`src/rtl/mem_port_arb_pkg.sv`:
```
// Shared types for the unified memory port arbiter.
// Fetch and data requesters share one memory port through this arbiter.
package mem_port_arb_pkg;

    typedef enum logic [1:0] {
        ARB_IDLE,
        ARB_ACCESS,
        ARB_RESP
    } arb_state_t;

    typedef enum logic {
        OWN_I,
        OWN_D
    } owner_t;

    localparam logic [2:0] FUNC3_WORD = 3'b010;

    function automatic int unsigned cnt_width(input int unsigned n);
        return (n < 1) ? 1 : $clog2(n + 1);
    endfunction

endpackage

```
`src/rtl/mem_port_arbiter_prio.sv`:
```
// Winner select between fetch and data requests.
// Tracks contested data wins so fetch is never starved past STARVE_LIMIT.
module arb_priority
    import mem_port_arb_pkg::*;
#(
    parameter int unsigned STARVE_LIMIT = 4
) (
    input  logic clk,
    input  logic reset,
    input  logic i_req,
    input  logic d_req,
    input  logic take,
    output logic i_win,
    output logic d_win
);

    localparam int unsigned SW = cnt_width(STARVE_LIMIT);

    logic [SW-1:0] starve_cnt;
    logic          force_i;

    always_comb begin
        force_i = (STARVE_LIMIT != 0) && (starve_cnt == SW'(STARVE_LIMIT));
        d_win   = d_req && !(i_req && force_i);
        i_win   = i_req && !d_win;
    end

    // Only a data win that beat a waiting fetch counts towards starvation.
    always_ff @(posedge clk) begin
        if (reset) begin
            starve_cnt <= '0;
        end else if (take) begin
            if (i_win)
                starve_cnt <= '0;
            else if (d_win && i_req && (STARVE_LIMIT != 0))
                starve_cnt <= starve_cnt + 1'b1;
        end
    end

endmodule

```
`src/rtl/mem_port_arbiter.sv`:
```
// Single-port memory arbiter: data over fetch, one transaction in flight.
// Define MEM_PORT_ARB_STATS_EN to build the grant/conflict statistics counters.
module mem_port_arbiter
    import mem_port_arb_pkg::*;
#(
    parameter int unsigned READ_LATENCY = 1,
    parameter int unsigned STARVE_LIMIT = 4
) (
    input  logic        clk,
    input  logic        reset,
    input  logic        i_req,
    input  logic [31:0] i_addr,
    output logic        i_gnt,
    output logic        i_done,
    output logic [31:0] i_rdata,
    input  logic        d_req,
    input  logic        d_wen,
    input  logic [31:0] d_addr,
    input  logic [31:0] d_wdata,
    input  logic [2:0]  d_func3,
    output logic        d_gnt,
    output logic        d_done,
    output logic [31:0] d_rdata,
    output logic [31:0] mem_ra,
    output logic [31:0] mem_wa,
    output logic [31:0] mem_wd,
    output logic        mem_wen,
    output logic [2:0]  mem_func3,
    input  logic [31:0] mem_rd,
    output logic        busy,
    output logic [31:0] stat_i_grants,
    output logic [31:0] stat_d_grants,
    output logic [31:0] stat_conflicts
);

    localparam int unsigned CW = cnt_width(READ_LATENCY);

    arb_state_t    state;
    owner_t        owner;
    logic [CW-1:0] cnt;
    logic          store;
    logic          accept;
    logic          resp;
    logic          take;
    logic          i_win;
    logic          d_win;

    arb_priority #(
        .STARVE_LIMIT(STARVE_LIMIT)
    ) u_prio (
        .clk  (clk),
        .reset(reset),
        .i_req(i_req),
        .d_req(d_req),
        .take (accept),
        .i_win(i_win),
        .d_win(d_win)
    );

    always_comb begin
        accept  = !reset && (state == ARB_IDLE || state == ARB_RESP);
        resp    = !reset && (state == ARB_RESP);
        i_gnt   = accept && i_win;
        d_gnt   = accept && d_win;
        take    = i_gnt || d_gnt;
        i_done  = resp && (owner == OWN_I);
        d_done  = resp && (owner == OWN_D);
        i_rdata = i_done ? mem_rd : '0;
        d_rdata = (d_done && !store) ? mem_rd : '0;
        busy    = (state != ARB_IDLE);
    end

    // Write enable lives only in the first ACCESS cycle of a store.
    always_ff @(posedge clk) begin
        if (reset) begin
            state     <= ARB_IDLE;
            owner     <= OWN_I;
            cnt       <= '0;
            store     <= 1'b0;
            mem_ra    <= '0;
            mem_wa    <= '0;
            mem_wd    <= '0;
            mem_wen   <= 1'b0;
            mem_func3 <= '0;
        end else begin
            mem_wen <= 1'b0;
            if (take) begin
                state     <= ARB_ACCESS;
                cnt       <= CW'(READ_LATENCY);
                owner     <= d_gnt ? OWN_D : OWN_I;
                store     <= d_gnt && d_wen;
                mem_ra    <= d_gnt ? d_addr : i_addr;
                mem_wa    <= d_gnt ? d_addr : i_addr;
                mem_wd    <= d_gnt ? d_wdata : '0;
                mem_wen   <= d_gnt && d_wen;
                mem_func3 <= d_gnt ? d_func3 : FUNC3_WORD;
            end else if (state == ARB_ACCESS) begin
                cnt <= cnt - 1'b1;
                if (cnt == CW'(1))
                    state <= ARB_RESP;
            end else if (state == ARB_RESP) begin
                state <= ARB_IDLE;
            end
        end
    end

`ifdef MEM_PORT_ARB_STATS_EN
    logic [31:0] n_i;
    logic [31:0] n_d;
    logic [31:0] n_c;

    always_ff @(posedge clk) begin
        if (reset) begin
            n_i <= '0;
            n_d <= '0;
            n_c <= '0;
        end else begin
            if (i_gnt)
                n_i <= n_i + 32'd1;
            if (d_gnt)
                n_d <= n_d + 32'd1;
            if (accept && i_req && d_req)
                n_c <= n_c + 32'd1;
        end
    end

    assign stat_i_grants  = n_i;
    assign stat_d_grants  = n_d;
    assign stat_conflicts = n_c;
`else
    assign stat_i_grants  = '0;
    assign stat_d_grants  = '0;
    assign stat_conflicts = '0;
`endif

endmodule

```
`config.mk`:
```
export PLATFORM = ihp-sg13g2
export DESIGN_NAME = mem_port_arbiter
export DESIGN_NICKNAME = d
export VERILOG_FILES = /design/src/rtl/mem_port_arb_pkg.sv /design/src/rtl/mem_port_arbiter_prio.sv /design/src/rtl/mem_port_arbiter.sv
export SDC_FILE = /design/constraint.sdc
export NUM_CORES = 1
export LEC_CHECK = 0
export ABC_AREA = 1
export BUFFER_PORTS_ARGS = -buffer_cell sg13g2_buf_4
export CAP_MARGIN = 20
export CORE_ASPECT_RATIO = 0.6
export CORE_MARGIN = 20
export CORE_UTILIZATION = 44
export DETAILED_ROUTE_END_ITERATION = 8
export PLACE_DENSITY = 0.86
export SLEW_MARGIN = 10
export SYNTH_ARGS = -nofsm -noshare
export SYNTH_HDL_FRONTEND = slang
export SYNTH_SLANG_ARGS = --single-unit
```
`constraint.sdc`:
```
create_clock -name clk -period 1.3 [get_ports clk]
set_input_delay 0.13 -clock clk [delete_from_list [all_inputs] [get_ports clk]]
set_output_delay 0.13 -clock clk [all_outputs]
set_load 0.02 [all_outputs]
```
# Word-level counts from Yosys, hierarchy flattened
# Cells that the tools add are included.
# classes
addsub	2
n_mul	0
div	0
n_lt_le_gt_ge	0
eq_ne	5
shifts	0
mux	14
bitwise	2
n_reduce_logical	29
# ops
operator	count
two-way mux 32 bit	4
logical AND 1 bit	12
two-way mux 3 bit	3
nonzero test 2 bit	4
two-way mux 2 bit	3
AND reduction 2 bit	3
logical NOT 1 bit	4
two-way mux 1 bit	4
OR reduction 2 bit	2
adder 3 x 1 -> 3 bit (second input constant)	1
== test 3 bit (second input constant)	1
!= test 3 bit (second input constant)	1
nonzero test 3 bit	1
== test 2 x 1 -> 1 bit (second input constant)	1
== test 2 bit (second input constant)	1
logical NOT 2 bit	1
logical OR 1 bit	2
!= test 2 bit (second input constant)	1
NOT 1 bit	2
subtractor 1 bit (second input constant)	1
# word_totals
reg_bits	76
latchBits	0
ram_bits	0
romBits	0
inputBits	136
output_inout_bits	265
word_cells	62
memories	0

# Depth between registers and ports, before layout
# Gate-level depths: netlist (run 1).
# depth
depth_word	10
mapped_depth	11

# Cells and area by module
# From an unflattened synthesis (run 1), not the netlist that was laid out.
# hier_totals
hier_cells	658
hier_area_um2	8655.2
# by_module_without_submodules
module	instances	cells_per_inst	area_per_inst_um2
mem_port_arbiter	1	631	8314.1
arb_priority	1	27	341.1

# Least setup slack after synthesis (run 1)
# OpenSTA, ideal clock, no wires.
# synth_timing
kind	reg2out
startpoint	register state[1]
endpoint	output port i_rdata[10]
arrival_time_ps	1036
required_time_ps	1170
slack_ps	134
path_stages_with_launch	6
n_path_buf	1
path_cell_list	dfrbpq_1 inv_1 nor4_1 inv_1 buf_2 nor2_1
# synth_via
elab_chain_len	4
# synth_lines
item	line_no	source
from (decl)	mem_port_arbiter.sv:38	arb_state_t state;
from (signal assigned)	mem_port_arbiter.sv:76	state <= ARB_IDLE;
from (signal assigned)	mem_port_arbiter.sv:88	state <= ARB_ACCESS;
from (signal assigned)	mem_port_arbiter.sv:100	state <= ARB_RESP;
== test 2 bit	mem_port_arbiter.sv:62	resp = !reset && (state == ARB_RESP);
logical AND 1 bit	mem_port_arbiter.sv:62	
logical AND 1 bit	mem_port_arbiter.sv:66	i_done = resp && (owner == OWN_I);
named net i_done	mem_port_arbiter.sv:14	output logic i_done,
two-way mux 32 bit	mem_port_arbiter.sv:68	i_rdata = i_done ? mem_rd : '0;
to (decl)	mem_port_arbiter.sv:15	output logic [31:0] i_rdata,
# The timed path passes the listed nets, and every way through them passes these cells.

# Worst setup path after layout (run 1)
# layout_timing
startpoint	register state[1]
endpoint	output port i_rdata[31]
# layout_via
elab_chain_len	4
# layout_lines
item	line_no
== test 2 bit	mem_port_arbiter.sv:62
logical AND 1 bit	mem_port_arbiter.sv:62
logical AND 1 bit	mem_port_arbiter.sv:66
two-way mux 32 bit	mem_port_arbiter.sv:68
# No other way between the ends.

==> results.md, run 1 <==
* DRT Metal2 WL at 16,900 um
* Synth warn at 1
* Core Rows at 28
* Root buf cell: buf_8
* Total negative slack at -1.00 ns
* Fin area at 0.0155 mm^2
* Antenna-violating nets left at 0
* Diodes inserted at 0
* Status: complete, but fails checks
* CTS tree: done
* DIE HEIGHT at 152 um
* 1st-pass router iterations at 4
* Final Slew Violations at 0
* Wire length per cell at 31.0 um
* Vias at 5,442
* Measured slew at the worst slew-check pin at 0.209 ns
* # port buffers at 304
* Crit path max fanout at 4
* Maximum vdd drop at 7100 uV
* Crit Path Category: reg2out
* Multiplexer share of the synthesized area at 0%
* Initial Util at 46.5%
* Hold Path Class: in2reg
* Failing checks: max-fanout violations, negative setup slack
* GRT Overall Usage at 12.2%
* Die W at 226 um
* CTS Buf Count at 17
* Area grow syn2layout at 68.9%
* Yosys top cell area share at 40.6%
* Fmax achieved at 714 MHz
* Clock transition at the registers of the reported paths at 0.03 ns
* Worst-Skew Late Latency at 0.30 ns
* Yosys reg bits at 76
* Clock Tree Buf Depth at 2
* RSZ-0062 raised after global routing: yes
* Cells after synthesis at 690
* DRT Wirelength at 34,300 um
* CP arrival at 1.27 ns
* Crit end category: output port
* Most used DFF post-synth: dfrbpq_1
* Max-cap viol count at 0
* DR top layer: Metal4
* Via density at 4.91
* Relative slew margins at 91.7%
* Ports at 401
* Avg Cell Area, Syn at 13.3 um^2
* Clk sinks at 76
* Number of global-route vias before repair at 5,673
* Synth Cell Area at 0.00918 mm^2
* Global-route wire length before repair at 46,200 um
* H-tree levels at 4
* Detailed Place HPWL at 27,500 um
* GR Overflow Total at 0
* Fin crit period at 1.40 ns
* DRC violations left at 0
* Simple-gate portion of the synthesized area at 35.4%
* DIE AREA at 0.0344 mm^2
* Dpl cells at 1,066
* Count leader, synth: buf_1
* CP Launch Type: flop
* Largest family of logic cells by synthesized area: simple AND/OR/NAND/NOR gates
* Critical Path RT at 1.17 ns
* Initial antenna violation count at 0
* Final Non-Filler Cells at 1,109
* DP Area at 0.0139 mm^2
* Clk_skew at 0.0135 ns
* Post-route setup slack at -0.101 ns
* Yosys cell types at 26
* List of most frequent post-synthesis cells: buf_1, dfrbpq_1, nand2_1
* Number of well taps at 0
* Xor/xnor share of the synthesized area at 0.475%
* Fin. Hold Viols at 0
* Largest net degree at the start of global routing at 17
* Max-fanout violation count at 1
* GP Congestion at 0.701
* PD cells at 502 mW/mm^2
* Core area at 0.0197 mm^2
* Final setup fails at 31
* Post-synthesis compound-gate area fraction at 4.11%
* DR iter-0 viols at 281
* WL Metal4 at 975 um
* Seq/Total Area, Yosys at 40.6%
* Crit share post-route at 108%
* Leakage power at 428 nW
* Top cell type by total area after synthesis: dfrbpq_1
* Synth area leaders: dfrbpq_1, buf_1, nor2b_2
* Metal3 routed wirelength at 16,400 um
* Nets at 1,243
* Share of layout cells above drive strength 1 at 44.9%
==> final cells by class <==
class | count | area, um^2
Clock buffer | 17 | 749
Clock inverter | 4 | 21.8
Fill cell | 819 | 4210
Inverter | 43 | 263
Multi-Input combinational cell | 393 | 3820
Sequential cell | 76 | 3730
Tie cell | 172 | 1250
Timing Repair Buffer | 404 | 5660
==> repair_timing <==
| item | 4_1_cts | 5_1_grt |
|---|---|---|
| setup buffers | 14 | 10 |
| gates resized for setup | 34 | 81 |
| hold endpoints to repair | 1 | 0 |
| setup endpoints to repair | 65 | 85 |
| pin swaps | 3 | 6 |
| hold buffers | 1 | 0 |
==> registers in the layout, indices dropped and copies added (netlist names) <==
signal	count
mem_func3	3
mem_wd	32
u_prio.starve_cnt	3
mem_wa	32
cnt	1
mem_wen	1
store	1
owner	1
state	2
==> stage by stage <==
step	utilization (%)	setup WS (ns)	power (mW)	hold WS [ns]
floorplan	-	0.134	4.42	0.225
global placement	70.7	0.104	4.99	0.286
detailed placement	70.7	0.0539	5.02	0.287
CTS	76.1	-0.0242	7.71	0.00302
global route	78.6	-0.193	8.04	0.00456
finish	78.6	-0.101	7.78	0.0170
==> cells in the final DEF (no fill, tap or decap), drive strengths merged <==
cell         instances
buf                420
nor2               100
tielo               96
tiehi               76
dfrbpq              76
nand2               76
nand3               70
nor2b               65
inv                 47
a21oi               38
nand4               32
o21ai                3
nand2b               2
xnor2                2
nor3                 2
nor4                 2
xor2                 1
dlygate4sd3          1
==> path summary, 6_finish.rpt <==
check	from	endpoint	slack, ns	cells past startpoint
hold reg to reg	mem_func3[1]	mem_func3[1]	0.29	2
setup reg to reg	state[0]	mem_wa[8]	0.02	11
setup / recovery	state[1]	i_rdata[31]	-0.10	7
hold / removal	d_wdata[9]	mem_wd[9]	0.02	3
==> layer usage <==
| layer | up-vias | track usage (%) |
|---|---|---|
| Metal5 | - | 0 |
| Metal3 | 160 | 21.4 |
| Metal1 | 2789 | - |
| Metal4 | 0 | 0 |
| Metal2 | 2493 | 28.1 |
==> power by group <==
part | total [mW] | internal [mW] | switching (mW)
registers | 3.49 | 3.40 | 0.0887
logic | 1.67 | 0.779 | 0.888
clock network | 2.63 | 1.85 | 0.783
==> cell families after synthesis <==
| group | Yosys count |
|---|---|
| DFF | 76 |
| and+or+nand+nor | 349 |
| xor gates and xnor gates | 3 |
| buffers and inverters | 219 |
| other | 2 |
| AOI/OAI and AO/OA | 41 |
==> critical path, cell delays in order (launching register included) <==
cell and delay, ns:
dfrbpq_2 0.21, inv_4 0.04, nor4_2 0.17, inv_2 0.11, buf_2 0.11, buf_1 0.10
nor2_1 0.11, buf_4 0.14
Note: power is estimated with default switching activity, not from simulation.
==> run 2, diff against run 1 <==
==> constraint.sdc (replaced) <==
create_clock -name clk -period 1.3 [get_ports clk]
set_input_delay 0.065 -clock clk [delete_from_list [all_inputs] [get_ports clk]]
set_output_delay 0.065 -clock clk [all_outputs]
set_load 0.02 [all_outputs]
==> results.md, run 2 (synthesis results as in run 1) <==
* Setup WS pre-CTS at 0.0568 ns
* # port buffers at 304
* Critical hold path startpoint: d_req
* Status: complete, but fails checks
* Maximum vdd drop at 16,300 uV
* GRT Overall Usage at 12.7%
* Root buf cell: buf_8
* Failing checks: max-fanout violations, negative setup slack
* Dpl cells at 1,063
* Clk sinks at 76
* Fin. Hold Viols at 0
* GP Congestion at 0.708
* Metal3 routed wirelength at 16,600 um
* Ports at 401
* Critical Path RT at 1.24 ns
* Worst-Skew Late Latency at 0.30 ns
* Final Slew Violations at 0
* Fill cells at 786
* R2R Path End: mem_wa[14]
* DIE AREA at 0.0344 mm^2
* Leading cell types in the layout, fill and taps excluded: buf_4, tielo, tiehi
* Final Non-Filler Cells at 1,132
* GR Overflow Total at 0
* Share of layout cells above drive strength 1 at 42.8%
* Fin area at 0.0157 mm^2
* CTS tree: done
* Switching share of power at 22.8%
* Global-route wire length before repair at 48,100 um
* Nets at 1,266
* Critical path startpoint: state[0]
* Int Power at 6.04 mW
* Combinational share of power at 21.7%
* Fin crit period at 1.31 ns
* Crit share post-route at 100%
* Leakage power at 417 nW
* Detailed Place HPWL at 27,500 um
* Initial antenna violation count at 0
* Initial Util at 46.5%
* Crit end category: output port
* Fmax achieved at 766 MHz
* DP Area at 0.0139 mm^2
* Max-fanout violation count at 1
* Max-cap viol count at 0
* Hold Path Sink: u_prio.starve_cnt[0]
* H-tree levels at 4
* Number of global-route vias before repair at 5,829
* DRT Wirelength at 35,200 um
* DIE HEIGHT at 152 um
* Number of well taps at 0
* Wire length per cell at 31.1 um
* DR iter-0 viols at 284
* Final setup fails at 1
* Measured slew at the worst slew-check pin at 0.194 ns
* Clock transition at the registers of the reported paths at 0.03 ns
* DRC violations left at 0
* Die W at 226 um
* P_sw at 1.78 mW
* Post-route setup slack at -0.00632 ns
* Commonest non-fill, non-tap cell in the layout: buf_4
* Worst R2R Setup Slack at 0.03 ns
* Via density at 4.95
* CP Launch Type: flop
* Leading registers by flop count: mem_wa (32), mem_wd (32)
* Hold Path Cell Cnt at 3
* Core Rows at 28
* Area grow syn2layout at 71.3%
* WL Metal4 at 1170 um
* CP arrival at 1.24 ns
* DRT Metal2 WL at 17,500 um
* R2R Path Start: state[0]
* Clock Tree Buf Depth at 2
* Worst R2R Path Depth at 8
* Clock network fraction of total power at 33.7%
* Seq pwr share at 44.6%
* 1st-pass router iterations at 4
* Antenna-violating nets left at 0
* PD cells at 498 mW/mm^2
* CTS Buf Count at 17
* Crit Path Category: reg2out
* Largest net degree at the start of global routing at 17
* RSZ-0062 raised after global routing: yes
* Hold Path Class: in2reg
* Core area at 0.0197 mm^2
* Diodes inserted at 0
* Clk_skew at 0.00922 ns
* Relative slew margins at 92.3%
* Vias at 5,607
* Crit path max fanout at 8
run 2: cell count changes in the layout (fill, tap and decap cells not counted), moves of 7 or more:
cell	previous run	this run
dlygate4sd3_1	1	37
buf_8	37	11
buf_4	285	307
buf_1	66	58
nor2_1	31	38
nor2_2	69	62
run 2: final cells by class:
class / count / area (um^2) / share of cell area (%)
clock buffer: 17 / 749 / 4.77
sequential: 76 / 3730 / 23.7
clock inverter: 4 / 21.8 / 0.138
multi-input combinational: 393 / 3800 / 24.2
timing repair buffer: 427 / 5930 / 37.7
tie: 172 / 1250 / 7.94
inverter: 43 / 252 / 1.60
run 2: timing repair:
| action | 4_1_cts | 5_1_grt |
|---|---|---|
| hold buffers | 37 | 0 |
| setup buffers | 4 | 7 |
| gates resized for setup | 10 | 65 |
| cloned | 0 | 0 |
| endpoints found under the hold margin | 41 | 0 |
| pin swaps | 2 | 7 |
| setup endpoints to repair | 63 | 87 |
run 2: layer usage:
metal   GRT usage (%)  part of all wire, %
Metal2           29.3                   50
Metal3           21.9                   47
Metal4          0.557                  3.3
Metal5              0                    0
run 2: worst max-delay path: stages, from the launching register on:
cell	delay (ns)
dfrbpq_2	0.20
nor2_2	0.10
nand3_1	0.10
inv_2	0.05
nand2b_1	0.08
buf_8	0.11
buf_16	0.09
nor2_2	0.11
buf_8	0.11
run 2: worst max-delay path by stage:
stage                  end  slack, ns  cells after the start
3_3_place_gp     mem_wa[2]       0.12                      9
2_1_floorplan  i_rdata[10]       0.20                      5
3_5_place_dp     mem_wa[2]       0.06                     10
6_report        d_rdata[6]     -0.006                      8
5_1_grt         d_rdata[6]       -0.1                      8
4_1_cts        d_rdata[16]     -0.001                      8
run 2: stage by stage:
step	util (%)	total power [mW]	hold slack (ns)	TNS [ns]
after detailed placement	70.5	5.02	0.246	0
after floorplan	-	4.42	0.160	0
final	79.8	7.83	0.0401	-0.00632
after CTS	77.8	7.76	0.0239	-0.00101
after global placement	70.5	4.99	0.243	0
after global routing	79.8	8.06	0.0280	-1.42
run 2: power by group through the flow:
stage	Combinational (mW)	Clock, mW	Sequential, mW
2_1_floorplan	0.872	0	3.55
3_3_place_gp	1.48	0	3.50
3_5_place_dp	1.51	0	3.51
4_1_cts	1.60	2.67	3.49
5_1_grt	1.81	2.75	3.50
6_report	1.70	2.64	3.49
==> run 3, diff against run 2 <==
Settings changed: CORE_MARGIN 20 to 35, RECOVER_POWER set to 50.
==> results.md, run 3 (synthesis results as in run 1) <==
* Core Rows at 28
* Commonest non-fill, non-tap cell in the layout: buf_4
* # port buffers at 304
* Initial Util at 46.5%
* Crit Path Category: reg2out
* Measured slew at the worst slew-check pin at 0.266 ns
* Crit path max fanout at 4
* Initial antenna violation count at 0
* Worst-Skew Late Latency at 0.29 ns
* Worst R2R Setup Slack at 0.07 ns
* GP Congestion at 0.689
* Post-route setup slack at -0.118 ns
* Metal2 GRT Util at 25.7%
* GR Overflow Total at 0
* Relative slew margins at 89.4%
* Clock Tree Buf Depth at 2
* Worst R2R Path Depth at 8
* DRT Wirelength at 44,500 um
* Detailed Place HPWL at 33,600 um
* Final hold slack at 0.0515 ns
* GRT Overall Usage at 11.1%
* Nets at 1,279
* Worst Setup EP: i_rdata[0]
* Share of layout cells above drive strength 1 at 35.9%
* Top Usage Layer GRT: Metal2
* Number of global-route vias before repair at 6,135
* Metal4 GRT Util at 0.272%
* Fmax achieved at 705 MHz
* DR iter-0 viols at 614
* R2R Path End: mem_wd[31]
* RSZ-0062 raised after global routing: yes
* Crit share post-route at 109%
* Number of well taps at 0
* CP Launch Type: flop
* CP arrival at 1.35 ns
* Root buf cell: buf_8
* Fin crit period at 1.42 ns
* R2R Path Start: u_prio.starve_cnt[1]
* Via density at 5.33
* Grt Metal3 use at 18.8%
* Vias at 6,101
* Leakage power at 432 nW
* CTS tree: done
* Dpl cells at 1,064
* CTS Buf Count at 17
* Clock transition at the registers of the reported paths at 0.03 ns
* Final Slew Violations at 0
* PD cells at 505 mW/mm^2
* Antenna-violating nets left at 0
* Max-fanout violation count at 1
* Area grow syn2layout at 68.6%
* Maximum vdd drop at 8200 uV
* Die W at 256 um
* Diodes inserted at 0
* Clk sinks at 76
* Clk_skew at 0.00370 ns
* Largest net degree at the start of global routing at 17
* Failing checks: max-fanout violations, negative setup slack
* Critical path startpoint: state[0]
* Global-route wire length before repair at 54,900 um
* Fill cells at 781
* Ports at 401
* DIE HEIGHT at 182 um
* Leading cell types in the layout, fill and taps excluded: buf_4, buf_1, tielo
* Final Non-Filler Cells at 1,145
* Leading registers by flop count: mem_wa (32), mem_wd (32)
* Fin. Hold Viols at 0
* Hold Path Class: in2reg
* Status: complete, but fails checks
* Core area at 0.0197 mm^2
* DIE AREA at 0.0466 mm^2
* DRC violations left at 0
* Max-cap viol count at 0
* H-tree levels at 4
* 1st-pass router iterations at 4
* Final setup fails at 41
* Crit end category: output port
* Wire length per cell at 38.8 um
* Critical Path RT at 1.24 ns
-- run 3: changes by cell type in the layout (fill, tap and decap cells not counted) --
cell	change
buf_4	-116
buf_1	+101
buf_8	+27
nor2_1	-15
nor2_2	+15
buf_2	+1
dfrbpq_1	+1
dfrbpq_2	-1
-- run 3: final cells by class --
type                       instances  area, um^2  area share, %
tie                              172        1250           8.07
timing repair buffer             440        5620           36.3
clock inverter                     4        21.8          0.141
sequential                        76        3720           24.1
clock buffer                      17         749           4.84
multi-input combinational        393        3850           24.9
inverter                          43         252           1.63
-- run 3: routing by layer --
metal	routed length, um	vias to the layer above
Metal5	118	-
Metal4	2140	10
Metal3	19800	344
Metal2	22400	2885
Metal1	-	2862
-- run 3: timing repair --
item / 4_1_cts / 5_1_grt
hold buffers: 37 / 0
setup buffers: 30 / 2
setup endpoints to repair: 68 / 84
cloned: 0 / 0
endpoints found under the hold margin: 37 / 0
pin swaps: 3 / 7
resized for setup: 28 / 93
-- run 3: worst max-delay path, cell delays in order, from the launching register on --
cell,delay [ns]
dfrbpq_2,0.19
buf_2,0.09
nor4_2,0.22
inv_2,0.08
buf_4,0.10
buf_1,0.09
nor2_1,0.13
buf_4,0.16
-- run 3: report_power, final --
| group | total (mW) | switching [mW] | internal [mW] |
|---|---|---|---|
| clock | 2.64 | 0.797 | 1.85 |
| combinational | 1.70 | 0.976 | 0.722 |
| sequential | 3.47 | 0.0794 | 3.39 |
-- run 3: how the worst min path moves through the flow --
stage,from,end,cells after the start
floorplan,d_wen,mem_wen,2
global placement,reset,mem_func3[0],2
detailed placement,reset,mem_wd[1],2
CTS,i_addr[22],mem_wa[22],5
global route,i_addr[22],mem_wa[22],5
finish,i_addr[16],mem_wa[16],5
-- run 3: per-stage QoR --
step                cell area [um^2]  TNS, ns  total power [mW]  worst slack, ns  util (%)
floorplan                      10400        0              4.42            0.199         -
global placement               13900        0              5.00           0.0611      70.4
detailed placement             13900        0              5.04           0.0121      70.4
CTS                            15600        0              7.80         0.000871      79.2
global route                   15500    -5.31              8.05           -0.181      78.5
finish                         15500    -1.16              7.82           -0.118      78.5
